File: src/rtl/core_debug_unit.sv
`default_nettype none
// ============================================================================
// Module   : core_debug_unit
// Purpose  : Debugger command sequencer for halt, step, register and memory access.
//            The memory access path is built only when DEBUG_MEM_ACCESS_EN is defined.
// Revision : 1.0
// ============================================================================
module core_debug_unit #(
    parameter int MEM_TIMEOUT = 64
) (
    input  logic        clk,
    input  logic        rst,
    input  logic        send_debug_command,
    input  logic        send_debug_command_data_argument,
    input  logic        send_debug_command_address_argument,
    input  logic [31:0] debug_bus,
    output logic        core_busy,
    output logic [31:0] debug_result,
    output logic        core_halt,
    output logic        core_step,
    input  logic        core_retired,
    output logic [4:0]  reg_addr,
    output logic [31:0] reg_wdata,
    output logic        reg_we,
    input  logic [31:0] reg_rdata,
    output logic [31:0] mem_addr,
    output logic [31:0] mem_wdata,
    output logic        mem_req,
    output logic        mem_we,
    input  logic        mem_ready,
    input  logic [31:0] mem_rdata
);

    localparam logic [2:0] S_IDLE      = 3'd0;
    localparam logic [2:0] S_GET_DATA  = 3'd1;
    localparam logic [2:0] S_GET_ADDR  = 3'd2;
    localparam logic [2:0] S_EXEC      = 3'd3;
`ifdef DEBUG_MEM_ACCESS_EN
    localparam logic [2:0] S_MEM_WAIT  = 3'd4;
`endif
    localparam logic [2:0] S_STEP_WAIT = 3'd5;

    localparam logic [2:0] OP_NOP       = 3'd0;
    localparam logic [2:0] OP_HALT      = 3'd1;
    localparam logic [2:0] OP_RESUME    = 3'd2;
    localparam logic [2:0] OP_STEP      = 3'd3;
    localparam logic [2:0] OP_READ_REG  = 3'd4;
    localparam logic [2:0] OP_WRITE_REG = 3'd5;
    localparam logic [2:0] OP_READ_MEM  = 3'd6;
    localparam logic [2:0] OP_WRITE_MEM = 3'd7;

    localparam logic [31:0] RES_ERROR   = 32'hFFFF_FFFF;
`ifdef DEBUG_MEM_ACCESS_EN
    localparam logic [31:0] RES_TIMEOUT = 32'hFFFF_FFFE;
    localparam int          TW          = (MEM_TIMEOUT > 1) ? $clog2(MEM_TIMEOUT) : 1;
`endif

    logic [2:0]  state;
    logic [2:0]  opcode;
    logic [31:0] data_arg;
    logic [31:0] addr_arg;
    logic        in_exec;

`ifdef DEBUG_MEM_ACCESS_EN
    logic [TW-1:0] timeout_cnt;
`endif

    // Side-effect strobes are decoded from EXEC so they last exactly one cycle.
    always_comb begin
        in_exec   = (state == S_EXEC);
        core_step = in_exec && (opcode == OP_STEP) && core_halt;
        reg_we    = in_exec && (opcode == OP_WRITE_REG) && core_halt && (addr_arg[4:0] != 5'd0);
        reg_addr  = addr_arg[4:0];
        reg_wdata = data_arg;
        mem_addr  = addr_arg;
        mem_wdata = data_arg;
    end

`ifdef DEBUG_MEM_ACCESS_EN
    assign mem_we = mem_req && (opcode == OP_WRITE_MEM);
`else
    logic unused_mem;
    assign mem_req    = 1'b0;
    assign mem_we     = 1'b0;
    assign unused_mem = &{1'b0, mem_ready, mem_rdata, (MEM_TIMEOUT > 0)};
`endif

    always_ff @(posedge clk) begin
        if (rst) begin
            state        <= S_IDLE;
            opcode       <= 3'd0;
            data_arg     <= 32'd0;
            addr_arg     <= 32'd0;
            core_busy    <= 1'b0;
            core_halt    <= 1'b0;
            debug_result <= 32'd0;
`ifdef DEBUG_MEM_ACCESS_EN
            mem_req      <= 1'b0;
            timeout_cnt  <= '0;
`endif
        end else begin
            case (state)
                S_IDLE: begin
                    if (send_debug_command) begin
                        opcode    <= debug_bus[2:0];
                        core_busy <= 1'b1;
                        state     <= S_GET_DATA;
                    end
                end

                S_GET_DATA: begin
                    if (send_debug_command) begin
                        opcode <= debug_bus[2:0];
                    end else if (send_debug_command_data_argument) begin
                        data_arg <= debug_bus;
                        state    <= S_GET_ADDR;
                    end
                end

                S_GET_ADDR: begin
                    if (send_debug_command) begin
                        opcode <= debug_bus[2:0];
                        state  <= S_GET_DATA;
                    end else if (send_debug_command_address_argument) begin
                        addr_arg <= debug_bus;
                        state    <= S_EXEC;
                    end
                end

                S_EXEC: begin
                    // Single-cycle completion unless a multi-cycle command overrides below.
                    state     <= S_IDLE;
                    core_busy <= 1'b0;
                    case (opcode)
                        OP_NOP: debug_result <= 32'd0;
                        OP_HALT: begin
                            core_halt    <= 1'b1;
                            debug_result <= 32'd0;
                        end
                        OP_RESUME: begin
                            core_halt    <= 1'b0;
                            debug_result <= 32'd0;
                        end
                        OP_STEP: begin
                            if (!core_halt) begin
                                debug_result <= RES_ERROR;
                            end else if (core_retired) begin
                                debug_result <= 32'd1;
                            end else begin
                                state     <= S_STEP_WAIT;
                                core_busy <= 1'b1;
                            end
                        end
                        OP_READ_REG:  debug_result <= core_halt ? reg_rdata : RES_ERROR;
                        OP_WRITE_REG: debug_result <= core_halt ? 32'd0 : RES_ERROR;
                        OP_READ_MEM, OP_WRITE_MEM: begin
`ifdef DEBUG_MEM_ACCESS_EN
                            if (!core_halt) begin
                                debug_result <= RES_ERROR;
                            end else begin
                                state       <= S_MEM_WAIT;
                                core_busy   <= 1'b1;
                                mem_req     <= 1'b1;
                                timeout_cnt <= '0;
                            end
`else
                            debug_result <= RES_ERROR;
`endif
                        end
                    endcase
                end

`ifdef DEBUG_MEM_ACCESS_EN
                S_MEM_WAIT: begin
                    if (mem_ready) begin
                        mem_req      <= 1'b0;
                        core_busy    <= 1'b0;
                        state        <= S_IDLE;
                        debug_result <= (opcode == OP_READ_MEM) ? mem_rdata : 32'd0;
                    end else if (timeout_cnt == TW'(MEM_TIMEOUT - 1)) begin
                        mem_req      <= 1'b0;
                        core_busy    <= 1'b0;
                        state        <= S_IDLE;
                        debug_result <= RES_TIMEOUT;
                    end else begin
                        timeout_cnt <= timeout_cnt + 1'b1;
                    end
                end
`endif

                S_STEP_WAIT: begin
                    if (core_retired) begin
                        debug_result <= 32'd1;
                        core_busy    <= 1'b0;
                        state        <= S_IDLE;
                    end
                end

                default: begin
                    state     <= S_IDLE;
                    core_busy <= 1'b0;
                end
            endcase
        end
    end

endmodule
`default_nettype wire

File: config.mk
export PLATFORM = ihp-sg13g2
export DESIGN_NAME = core_debug_unit
export DESIGN_NICKNAME = d
export VERILOG_FILES = /design/src/rtl/core_debug_unit.sv
export SDC_FILE = /design/constraint.sdc
export NUM_CORES = 1
export LEC_CHECK = 0
export ABC_AREA = 1
export ABC_CLOCK_PERIOD_IN_PS = 2400
export BUFFER_PORTS_ARGS = -buffer_cell sg13g2_buf_2
export CAP_MARGIN = 20
export CORE_MARGIN = 25
export CORE_UTILIZATION = 54
export DETAILED_ROUTE_END_ITERATION = 6
export PLACE_DENSITY = 0.95
export SLEW_MARGIN = 25
export SYNTH_ARGS = -nofsm -noshare
export SYNTH_HDL_FRONTEND = slang
export SYNTH_SLANG_ARGS = --single-unit
File: constraint.sdc
create_clock -name clk -period 2.4 [get_ports clk]
set_input_delay 0.12 -clock clk [delete_from_list [all_inputs] [get_ports clk]]
set_output_delay 0.12 -clock clk [all_outputs]
set_load 0.01 [all_outputs]
; Word level (Yosys, flattened, before mapping)
; Cells that the tools add are included.
[word_totals]
latchBits = 0
input_bits = 103
ram_bits = 0
register_bits = 104
n_memories = 0
wordCells = 68
rom_bits = 0
[op_classes]
n_lt_le_gt_ge = 0
div = 0
mul = 0
n_reduce_logical = 20
n_eq_ne = 16
n_addsub = 0
bitwise_logic = 2
muxes = 23
shifts = 0
[ops]
columns = operator, n
row1 = $pmux W32 S5, 1
row2 = $mux W32, 4
row3 = $pmux W32 S2, 1
row4 = $mux W3, 9
row5 = $eq A3 B3 Y1 const B, 5
row6 = $pmux W3 S5, 1
row7 = $eq A3 B2 Y1 const B, 4
row8 = $reduce_and A3 Y1, 3
row9 = $ne A2 B2 Y1 const B, 4
row10 = $eq A3 B1 Y1 const B, 2
row11 = $logic_not A3 Y1, 2
row12 = $reduce_or A3 Y1, 2
row13 = $logic_and A1 B1 Y1, 5
row14 = $mux W1, 5
row15 = $reduce_and A5 Y1, 1
row16 = $reduce_bool A5 Y1, 1
row17 = $pmux W1 S4, 1
row18 = $reduce_and A2 Y1, 2
row19 = $reduce_bool A2 Y1, 2
row20 = $reduce_or A2 Y1, 2
row21 = $ne A3 B3 Y1 const B, 1
row22 = $not A1 Y1, 2
row23 = $pmux W1 S2, 1

; Depth between registers and ports, before layout
; Gate-level depths: netlist (run 1).
[depth]
word_depth = 4
ltp_mapped = 10

; Worst setup path after synthesis (run 1)
; OpenSTA, ideal clock, no wires.
[synth_timing]
kind = register to register
from = reg state[0]
to = reg debug_result[1]
t_arrival_ns = 0.814
synth_period_minus_slack_ns = 0.945
n_path_buf = 2
path_slack_ns = 1.455
setup_time_ns = 0.132
path_stages_with_launch = 10
required_ns = 2.268
path_cell_list = dfrbpq_1 > nand2_1 > nor2_2 > buf_8 > inv_1 > nand2_2 > nand2_2 > buf_8 > nand2_1 > a21oi_2
[synth_via]
elab_chain_len = 2
word_cells_on_any_way = 4
[synth_rtl]
columns = item, line_no
row1 = from (decl), 58  ; logic [2:0] state;
row2 = from (signal assigned), 90  ; state <= S_IDLE;
row3 = from (signal assigned), 107  ; state <= S_GET_DATA;
row4 = from (signal assigned), 116  ; state <= S_GET_ADDR;
row5 = $eq A3 B3 Y1 / $eq A3 B2 Y1 (equally long branches), 102  ; case (state)
row6 = $pmux W32 S2 / $reduce_bool A2 Y1 (equally long branches), -
row7 = to (signal assigned), 154  ; OP_READ_REG: debug_result <= core_halt ? reg_rdata : RES_ERROR;
row8 = to (signal assigned), 155  ; OP_WRITE_REG: debug_result <= core_halt ? 32'd0 : RES_ERROR;
row9 = to (decl), 18  ; output logic [31:0] debug_result,
; Several ways; a longest one is shown, not always the timed one.
; A chain may end at the register's enable or synchronous reset.

; Worst setup path in the final report (run 1)
[layout_timing]
from = reg state[2]
to = reg addr_arg[28], in the netlist mem_addr[28]
[layout_via]
elab_chain_len = 2
[layout_rtl]
columns = item, line_no
row1 = $eq A3 B2 Y1, 102
row2 = $reduce_and A3 Y1 (no line), -
row3 = to (signal assigned), 125  ; addr_arg <= debug_bus;
row4 = to (decl), 61  ; logic [31:0] addr_arg;
; Every way passes these cells.

==> results of run 1 <==
-- critical path, stage by stage (launching register included) --
cell,delay [ns]
dfrbpq_1,0.25
nor3_2,0.14
nand2_2,0.09
nor2b_2,0.12
buf_1,0.19
buf_2,0.16
buf_1,0.20
o21ai_1,0.14
a21oi_2,0.08
-- final cells by class --
| type | instances | area (µm²) | area share |
|---|---|---|---|
| tie | 106 | 769 | 0.0587 |
| sequential | 104 | 5090 | 0.389 |
| clock buffer | 17 | 392 | 0.0299 |
| timing repair buffer | 301 | 2860 | 0.218 |
| clock inverter | 8 | 43.5 | 0.00332 |
| multi-input combinational | 356 | 3500 | 0.267 |
| inverter | 78 | 437 | 0.0334 |
-- power breakdown --
group	switching (mW)	internal (mW)
Clock	0.430	0.513
Combinational	0.347	0.242
Sequential	0.0612	2.50
-- worst min path at each step --
stage,startpoint,endpoint,slack [ns],depth (start not counted)
final,reg_rdata[0],debug_result[0]$_SDFFE_PP0P_,0.02,3
after global routing,reg_rdata[0],debug_result[0]$_SDFFE_PP0P_,0.01,3
after CTS,reg_rdata[0],debug_result[0]$_SDFFE_PP0P_,0.006,3
after detailed placement,core_busy$_SDFFE_PP0P_,core_busy$_SDFFE_PP0P_,0.29,2
after global placement,core_busy$_SDFFE_PP0P_,core_busy$_SDFFE_PP0P_,0.28,2
after floorplan,debug_bus[0],mem_addr[0]$_SDFFE_PP0P_,0.22,2
-- flip-flops by register name (all words and copies together) (netlist names) --
| name | flops |
|---|---|
| debug_result | 32 |
| mem_addr | 32 |
| mem_wdata | 32 |
| opcode | 3 |
| state | 3 |
| core_busy | 1 |
| core_halt | 1 |
-- cell usage in the layout, fill, tap and decap left out, drive strengths merged --
cell type and n:
dfrbpq 104, a21oi 106, dlygate4sd3 33, or2 1
nor3 9, nand3b 1, and2 2, nand4 1
nand2 81, buf 285, o21ai 101, tielo 2
nor2 14, tiehi 104, nand3 33, nor2b 5
nand2b 1, inv 86, nor4 1
-- stage by stage --
stage	utilization	worst slack [ns]	cell area (µm²)	hold slack [ns]
6_report	0.726	0.908	13100	0.0236
5_1_grt	0.726	0.796	13100	0.0124
4_1_cts	0.726	0.922	13100	0.00647
3_5_place_dp	0.672	0.970	12100	0.292
3_3_place_gp	0.672	1.01	12100	0.280
2_1_floorplan	-	1.45	10900	0.219
-- per-layer routing --
layer | wire length, µm | part of all wire
Metal5 | 0 | 0
Metal4 | 1800 | 0.066
Metal3 | 11100 | 0.41
Metal2 | 14400 | 0.53
-- kinds of logic after synthesis --
group	Yosys count
AND/OR/NAND/NOR	149
AO/OA/AOI/OAI	207
other	2
buffers and inverters	165
flip-flops	104
-- what timing repair did --
action | in CTS | in global routing
hold endpoints to repair | 53 | 0
hold buffers | 33 | 0
setup buffers | 0 | 0
==> impl_results.md, run 1 <==
* Routed length per instance at 28.2 µm
* Ant. Diodes at 0
* Seq/Total Area, Yosys at 0.503
* Critical Path RT at 2.61 ns
* DRC viols at 0
* R2R cell count at 8
* Die ar. at 0.0350 mm²
* Slew @ Worst Pin at 0.301 ns
* Total power at 4.09 mW
* Critical Path Sink Type: register
* Fin. Hold Viols at 0
* P&R area growth vs syn at 29.3%
* Status: complete, but fails checks
* Lkg Pwr at 409 nW
* WL final at 27300 µm
* Gpl congestion at 0.573
* Area share of xor/xnor cells in the synthesized design at 0
* Multiplexer share of the synthesized area at 0
* Grt Metal2 use at 0.274
* Max Slew Vio Count at 0
* Top-Level Pins at 242
* Dpl cells at 912
* Width of the chip at 187 µm
* GRT Metal4 Usage at 0.0104
* Root buffer cell: buf_4
* Clock Latency Late Sink at 0.33 ns
* Total gr overflow at 0
* Synth area leader: dfrbpq_1
* Die Y at 187 µm
* Reg2reg end: mem_addr[28]$_SDFFE_PP0P_
* Period minus WS final at 1.49 ns
* Tap cells at 0
* R2r setup slk at 0.91 ns
* Via density at 5.56
* Mapped cell area at 0.0101 mm²
* Largest net degree at the start of global routing at 17
* Metal3 Usage GRT at 0.145
* Setup crit start kind: register
* DP HPWL at 19600 µm
* Worst slew margin at 0.880
* Vias in the first global route at 5303
* Setup TNS at 0 ns
* Share of cells above drive strength 1 at 0.325
* Yosys warns at 1
* Grt peak-use layer: Metal2
* Clk sinks at 104
* Vias at 5396
* RSZ-0062 raised after global routing: no
* FF+latch count, synth at 104
* Num CTS Buffers at 17
* Max-cap violation count at 0
* WS Path Type: register to register
* Worst hold path type: input port to register
* Initial antenna violation count at 0
* Maximum resistive drop on vdd at 7.45 mV
* CTS max path bufs at 2
* Syn_area_per_cell at 16.2 µm²
* Post-CTS sizing at 0
* Tcrit/Tclk final at 0.622
* Global Route Usage Sum at 0.103
* Synth top area share at 0.503
* Initial Utilization at 0.562
* TritonCTS clock tree: built
* First-pass GRT wire length at 39600 µm
* WP data arrival at 1.70 ns
* Top_reg_cell synth: dfrbpq_1
* # nets final at 1067
* CP endpoint: mem_addr[28]$_SDFFE_PP0P_
* Reg clk slew, reported paths at 0.04 ns
* Setup-failing EPs final at 0
* Dominant cells by area after synthesis: dfrbpq_1 (50%), o21ai_1 (9.0%), a21oi_2 (8.3%)
* H-tree levels at 4
* Count of input and output buffers at 206
* Reg-to-reg startpoint: state[2]$_SDFFE_PP0P_
* Fmax at 0.670 GHz
* ANT nets after route at 0
* Gate Count Post-Synth at 627
* Most common cell in the netlist: dfrbpq_1
* Synth cell count leaders: dfrbpq_1 (104), o21ai_1 (101), inv_1 (75)
* Violated checks: max-fanout violations
* Pwr dens at 312 mW/mm²
* Crit path max fanout at 7
* Yosys cell types at 29
* Site Rows at 35
* Largest family of logic cells by synthesized area: compound AO/OA/AOI/OAI gates
* Core Area at 0.0180 mm²
* Crit. Startpoint: state[2]$_SDFFE_PP0P_
* Max-fanout violation count at 1
* Post-synthesis compound-gate area fraction at 0.217
* DRT iter0 DRCs at 449
* Post-synthesis simple-gate area fraction at 0.129
* Layout Skew at 0.00446 ns
* Pre-antenna DRT Iters at 4
* Fillers at 791
* Non-Filler Instances at 970
Power figures use the tool's default switching activity.
==> inputs of run 2 (changes only) <==
--- a/config.mk
+++ b/config.mk
@@ -6,13 +6,13 @@
 export NUM_CORES = 1
 export LEC_CHECK = 0
 export ABC_AREA = 1
-export ABC_CLOCK_PERIOD_IN_PS = 2400
+export ABC_CLOCK_PERIOD_IN_PS = 1210
 export BUFFER_PORTS_ARGS = -buffer_cell sg13g2_buf_2
 export CAP_MARGIN = 20
 export CORE_MARGIN = 25
-export CORE_UTILIZATION = 54
+export CORE_UTILIZATION = 46
 export DETAILED_ROUTE_END_ITERATION = 6
-export PLACE_DENSITY = 0.95
+export PLACE_DENSITY = 0.89
 export SLEW_MARGIN = 25
 export SYNTH_ARGS = -nofsm -noshare
 export SYNTH_HDL_FRONTEND = slang
==> constraint.sdc (replaced) <==
create_clock -name clk -period 1.21 [get_ports clk]
set_input_delay 0.0605 -clock clk [delete_from_list [all_inputs] [get_ports clk]]
set_output_delay 0.0605 -clock clk [all_outputs]
set_load 0.01 [all_outputs]
==> impl_results.md, run 2 (synthesis gave the netlist of run 1 again) <==
* Status: complete, but fails checks
* Violated checks: max-fanout violations
* Placed cell area at 0.0124 mm² (+2.3%)
* Slowest stage delay, CP at 0.20 ns (-0.05 ns)
* Pwr dens at 675 mW/mm² (+120%)
* Tap cells at 0 (unchanged)
* Maximum resistive drop on vdd at 14.1 mV (+89%)
* WS Path Type: register to register
* Crit path depth at 9 (+1)
* Initial antenna violation count at 0 (unchanged)
* Global Route Usage Sum at 0.0901 (-0.0131)
* P&R area growth vs syn at 36.9%
* Routed length per instance at 27.2 µm (-3.5%)
* Fin. Hold Viols at 0 (unchanged)
* Worst slew margin at 0.895 (+0.0152)
* ANT nets after route at 0 (unchanged)
* Core Area at 0.0212 mm² (+18%)
* Count of input and output buffers at 206 (unchanged)
* CP max stage cell: dfrbpq_2
* Total power at 9.36 mW (+130%)
* Vias at 5285 (-2.1%)
* Setup crit start kind: register
* Max-cap violation count at 0 (unchanged)
* Commonest non-fill, non-tap cell in the layout: buf_2
* Period minus WS final at 1.14 ns (-0.352 ns)
* Width of the chip at 198 µm (+6.1%)
* CP endpoint: debug_result[4]$_SDFFE_PP0P_
* WP data arrival at 1.31 ns (-0.39 ns)
* Layout Skew at 0.00900 ns (+0.00454 ns)
* Clk sinks at 104 (unchanged)
* Reg clk slew, reported paths at 0.03 ns (about the same)
* Worst-path cell chain: inv_1 -> nand3_1 -> nor2_1 -> nor2b_2 -> buf_2 -> buf_2 -> nand3_1 -> nand2_1 -> a21oi_2
* First-pass GRT wire length at 39300 µm (-0.71%)
* Via density at 5.31 (-4.5%)
* Top-Level Pins at 242 (unchanged)
* Most frequent cells in the layout: buf_2 (231), tiehi (104), o21ai_1 (101), dfrbpq_1 (99), inv_1 (83)
* RSZ-0062 raised after global routing: yes
* Share of cells above drive strength 1 at 0.360 (+0.0351)
* Reg2reg end: debug_result[4]$_SDFFE_PP0P_
* Kind of cell adding the most delay to the critical path: simple AND/OR/NAND/NOR gates
* Setup-failing EPs final at 0 (unchanged)
* # nets final at 1092 (+2.3%)
* CP bufs+invs at 3 (unchanged)
* Final instance area at 0.0139 mm² (+5.9%)
* Total gr overflow at 0 (unchanged)
* Crit. Startpoint: opcode[1]$_SDFFE_PP0P_
* TritonCTS clock tree: built
* Vias in the first global route at 5289 (-0.26%)
* Largest net degree at the start of global routing at 17 (unchanged)
* Initial Utilization at 0.477 (-0.0847)
* DRT iter0 DRCs at 359 (-20%)
* Layout Utilization at 0.653 (-0.0731)
* R2R cell count at 9 (+1)
* Clock Latency Late Sink at 0.30 ns (-0.03 ns)
* Pre-antenna DRT Iters at 5 (+1)
* Tcrit/Tclk final at 0.942 (+0.320)
* Gpl congestion at 0.582 (+1.6%)
* Die Y at 198 µm (+6.1%)
* Reg-to-reg startpoint: opcode[1]$_SDFFE_PP0P_
* Critical Path Sink Type: register
* WL final at 27000 µm (-1.0%)
* Crit path max fanout at 8 (+1)
* Fmax at 0.877 GHz (+31%)
* Critical Path RT at 1.38 ns (-1.23 ns)
* Root buffer cell: buf_8
* Lkg Pwr at 585 nW (+43%)
* DP HPWL at 19800 µm (+1.2%)
* Hold_ws at 0.0312 ns (+0.00754 ns)
* Die ar. at 0.0394 mm² (+13%)
* R2r setup slk at 0.07 ns (-0.84 ns)
* Num CTS Buffers at 17 (unchanged)
* Site Rows at 38 (+8.6%)
* Setup TNS at 0 ns (unchanged)
* Fillers at 962 (+22%)
* DRC viols at 0 (unchanged)
* Max-fanout violation count at 1 (unchanged)
* Ant. Diodes at 0 (unchanged)
* H-tree levels at 4 (unchanged)
* Worst hold path type: input port to register
* Slew @ Worst Pin at 0.263 ns (-0.0382 ns)
* CTS max path bufs at 2 (unchanged)
* Max Slew Vio Count at 0 (unchanged)
==> run 2: cell count changes in the layout (fill, tap and decap cells not counted), sizes merged <==
cell,delta
buf,+23
dlygate4sd3,+2
==> run 2: worst min-delay path, cell delays in order <==
cell     delay [ns]
buf_2          0.07
inv_1          0.05
nand2_2        0.05
a21oi_1        0.05
==> run 2: metrics by stage <==
stage,cells,setup WS [ns]
after floorplan,731,0.265
after global placement,929,0.0866
after detailed placement,929,0.0506
after CTS,989,0.0113
after global routing,995,-0.0142
final,995,0.0701
==> run 2: area by class of cell <==
cell class,count,area [µm²],area share
Clock buffer,17,749,0.0540
Clock inverter,8,43.5,0.00314
Tie cell,106,769,0.0555
Sequential cell,104,5100,0.368
Multi-Input combinational cell,356,3520,0.254
Timing Repair Buffer,326,3240,0.234
Inverter,78,437,0.0315
==> run 2: worst min path at each step <==
stage	startpoint	to	cells past startpoint
after CTS	send_debug_command	state[1]$_SDFFE_PP0P_	4
after detailed placement	rst	debug_result[24]$_SDFFE_PP0P_	2
after floorplan	debug_bus[0]	mem_addr[0]$_SDFFE_PP0P_	2
final	send_debug_command	state[1]$_SDFFE_PP0P_	4
after global routing	send_debug_command	state[1]$_SDFFE_PP0P_	4
after global placement	rst	debug_result[24]$_SDFFE_PP0P_	2
==> run 2: per-layer routing <==
layer / wire (µm) / global-route usage / up-vias
Metal5: 0 / 0 / -
Metal4: 1080 / 0.00225 / 0
Metal3: 11300 / 0.134 / 161
Metal2: 14600 / 0.236 / 2408
Metal1: - / - / 2716
==> run 2: where the power goes <==
part	switching [mW]	internal [mW]
combinational	0.697	0.537
sequential	0.116	4.97
clock	1.04	2.00
total	1.85	7.50
==> run 2: timing repair <==
item                       4_1_cts  5_1_grt
pin swaps                        0        3
hold buffers                    35        0
setup buffers                    0        6
hold endpoints to repair        69        0
setup endpoints to repair        1       33
gates resized for setup          1       14
==> inputs of run 3 (changes only) <==
--- a/config.mk
+++ b/config.mk
@@ -13,6 +13,8 @@
 export CORE_UTILIZATION = 46
 export DETAILED_ROUTE_END_ITERATION = 6
 export PLACE_DENSITY = 0.89
+export RECOVER_POWER = 50
+export SETUP_SLACK_MARGIN = 0.15
 export SLEW_MARGIN = 25
 export SYNTH_ARGS = -nofsm -noshare
 export SYNTH_HDL_FRONTEND = slang
==> impl_results.md, run 3 (synthesis gave the netlist of run 1 again) <==
* Initial antenna violation count at 0 (unchanged)
* Worst hold path type: input port to register
* Fin. Hold Viols at 0 (unchanged)
* Via density at 5.44 (+2.4%)
* Routed length per instance at 27.9 µm (+2.8%)
* Global Route Usage Sum at 0.0888 (-0.00126)
* Max-fanout violation count at 1 (unchanged)
* Metal2 WL at 15400 µm (+5.8%)
* Clk sinks at 104 (unchanged)
* DP HPWL at 19800 µm (unchanged)
* Setup TNS at 0 ns (unchanged)
* WL Metal4 at 1370 µm (+27%)
* WP data arrival at 1.29 ns (-0.02 ns)
* TritonCTS clock tree: built
* H-tree levels at 4 (unchanged)
* Endpoint, Worst Hold: opcode[1]$_SDFFE_PP0P_
* Tap cells at 0 (unchanged)
* Pre-CTS WS at 0.0506 ns (unchanged)
* Layout Skew at 0.00669 ns (-0.00232 ns)
* Fillers at 988 (+2.7%)
* Total gr overflow at 0 (unchanged)
* Pwr dens at 661 mW/mm² (-2.0%)
* Crit path max fanout at 8 (unchanged)
* Share of cells above drive strength 1 at 0.283 (-0.0766)
* Period minus WS final at 1.13 ns (-0.0147 ns)
* Num CTS Buffers at 17 (unchanged)
* Setup-failing EPs final at 0 (unchanged)
* Sw Ratio at 0.203 (+0.00452)
* CTS max path bufs at 2 (unchanged)
* Commonest non-fill, non-tap cell in the layout: buf_1
* Internal cell power at 7.58 mW (+1.1%)
* Ant. Diodes at 0 (unchanged)
* Reg power frac at 0.535 (-0.008)
* R2R cell count at 9 (unchanged)
* Slew @ Worst Pin at 0.270 ns (+0.00650 ns)
* Vias at 5572 (+5.4%)
* Maximum resistive drop on vdd at 23.5 mV (+67%)
* Max Slew Vio Count at 0 (unchanged)
* WL final at 28600 µm (+5.8%)
* Clock Latency Late Sink at 0.30 ns (about the same)
* Core Area at 0.0212 mm² (unchanged)
* Die Y at 198 µm (unchanged)
* Max-cap violation count at 0 (unchanged)
* Sw Pwr at 1.93 mW (+4.0%)
* Fmax at 0.889 GHz (+1.3%)
* DRC viols at 0 (unchanged)
* Layout Utilization at 0.677 (+0.0241)
* Metal3 WL at 11800 µm (+3.8%)
* Vias in the first global route at 5230 (-1.1%)
* Die ar. at 0.0394 mm² (unchanged)
* Width of the chip at 198 µm (unchanged)
* RSZ-0062 raised after global routing: yes
* First-pass GRT wire length at 38900 µm (-1.2%)
* Critical Path RT at 1.38 ns (about the same)
* Violated checks: max-fanout violations
* Most frequent cells in the layout: buf_1 (178), buf_2 (107), tiehi (104), o21ai_1 (101), dfrbpq_1 (97)
* P&R area growth vs syn at 41.9%
* # nets final at 1121 (+2.7%)
* Reg clk slew, reported paths at 0.03 ns (about the same)
* Pre-antenna DRT Iters at 5 (unchanged)
* Clock power share at 0.321 (-0.004)
* WHS Path Cells at 3 (-1)
* Min-delay src: send_debug_command
* Lkg Pwr at 553 nW (-5.4%)
* Top-Level Pins at 242 (unchanged)
* Setup crit start kind: register
* WS Path Type: register to register
* Combinational share of power at 0.144 (+0.012)
* Site Rows at 38 (unchanged)
* DRT iter0 DRCs at 445 (+24%)
* Total power at 9.51 mW (+1.6%)
* Reg2reg end: debug_result[4]$_SDFFE_PP0P_
* Post-route setup slack at 0.0848 ns (+0.0147 ns)
* Worst slew margin at 0.892 (-0.00259)
* Gpl congestion at 0.582 (unchanged)
* Count of input and output buffers at 206 (unchanged)
* Largest net degree at the start of global routing at 17 (unchanged)
* Initial Utilization at 0.477 (unchanged)
* Status: complete, but fails checks
* Reg-to-reg startpoint: opcode[1]$_SDFFE_PP0P_
* Tcrit/Tclk final at 0.930 (-0.0121)
* Critical Path Sink Type: register
* R2r setup slk at 0.08 ns (about the same)
* Root buffer cell: buf_8
* ANT nets after route at 0 (unchanged)
run 3: cell count changes in the layout (fill, tap and decap cells not counted), sizes merged:
cell / change
buf: +29
run 3: worst max-delay path by stage:
stage	startpoint	end	slack [ns]	cells past startpoint
global route	opcode[1]$_SDFFE_PP0P_	debug_result[8]$_SDFFE_PP0P_	0.0005	9
global placement	opcode[2]$_SDFFE_PP0P_	debug_result[5]$_SDFFE_PP0P_	0.09	8
floorplan	state[0]$_SDFFE_PP0P_	debug_result[1]$_SDFFE_PP0P_	0.26	9
detailed placement	opcode[1]$_SDFFE_PP0P_	debug_result[5]$_SDFFE_PP0P_	0.05	9
CTS	state[1]$_SDFFE_PP0P_	mem_addr[16]$_SDFFE_PP0P_	0.13	8
finish	opcode[1]$_SDFFE_PP0P_	debug_result[4]$_SDFFE_PP0P_	0.08	9
run 3: power by group through the flow:
stage          clock (mW)  combinational, mW  sequential [mW]
6_report             3.06               1.37             5.08
5_1_grt              3.24               1.49             5.10
4_1_cts              3.10               1.22             5.08
3_5_place_dp            0               1.11             5.12
3_3_place_gp            0               1.08             5.11
2_1_floorplan           0              0.695             5.13
run 3: worst max-delay path, cell delays in order (launching register included):
cell and delay, ns:
dfrbpq_2 0.21, inv_2 0.05, nand3_1 0.12, nor2_1 0.11, nor2b_2 0.07, buf_2 0.10, buf_4 0.10, nand3_1 0.05
nand2_1 0.10, a21oi_2 0.08
run 3: stage by stage:
stage                     area [µm²]  instances  hold slack [ns]
after floorplan                10900        731            0.159
after global placement         12400        929            0.210
after detailed placement       12400        929            0.206
after CTS                      13900       1002           0.0517
after global routing           14400       1024           0.0582
final                          14400       1024           0.0671
run 3: cell type report:
type                    count  area [µm²]  share of cell area
clock buffers              17         749              0.0521
clock inverters             8        43.5             0.00303
inverters                  78         445              0.0309
multi-input cells         356        3630               0.252
flip-flops and latches    104        5110               0.355
tie cells                 106         769              0.0535
repair buffers            355        3640               0.253
run 3: repair_timing:
action / 4_1_cts / 5_1_grt
pin swaps: 6 / 16
hold buffers: 35 / 0
endpoints found under the hold margin: 69 / 0
gates resized for setup: 21 / 81
endpoints found under the setup margin: 71 / 83
setup buffers: 13 / 22
run 3: metal layers:
layer   track usage  vias to the layer above  share of wire
Metal5            0                        -       0.000035
Metal4      0.00146                        2          0.048
Metal3        0.133                      255           0.41
Metal2        0.232                     2545           0.54
Metal1            -                     2770              -
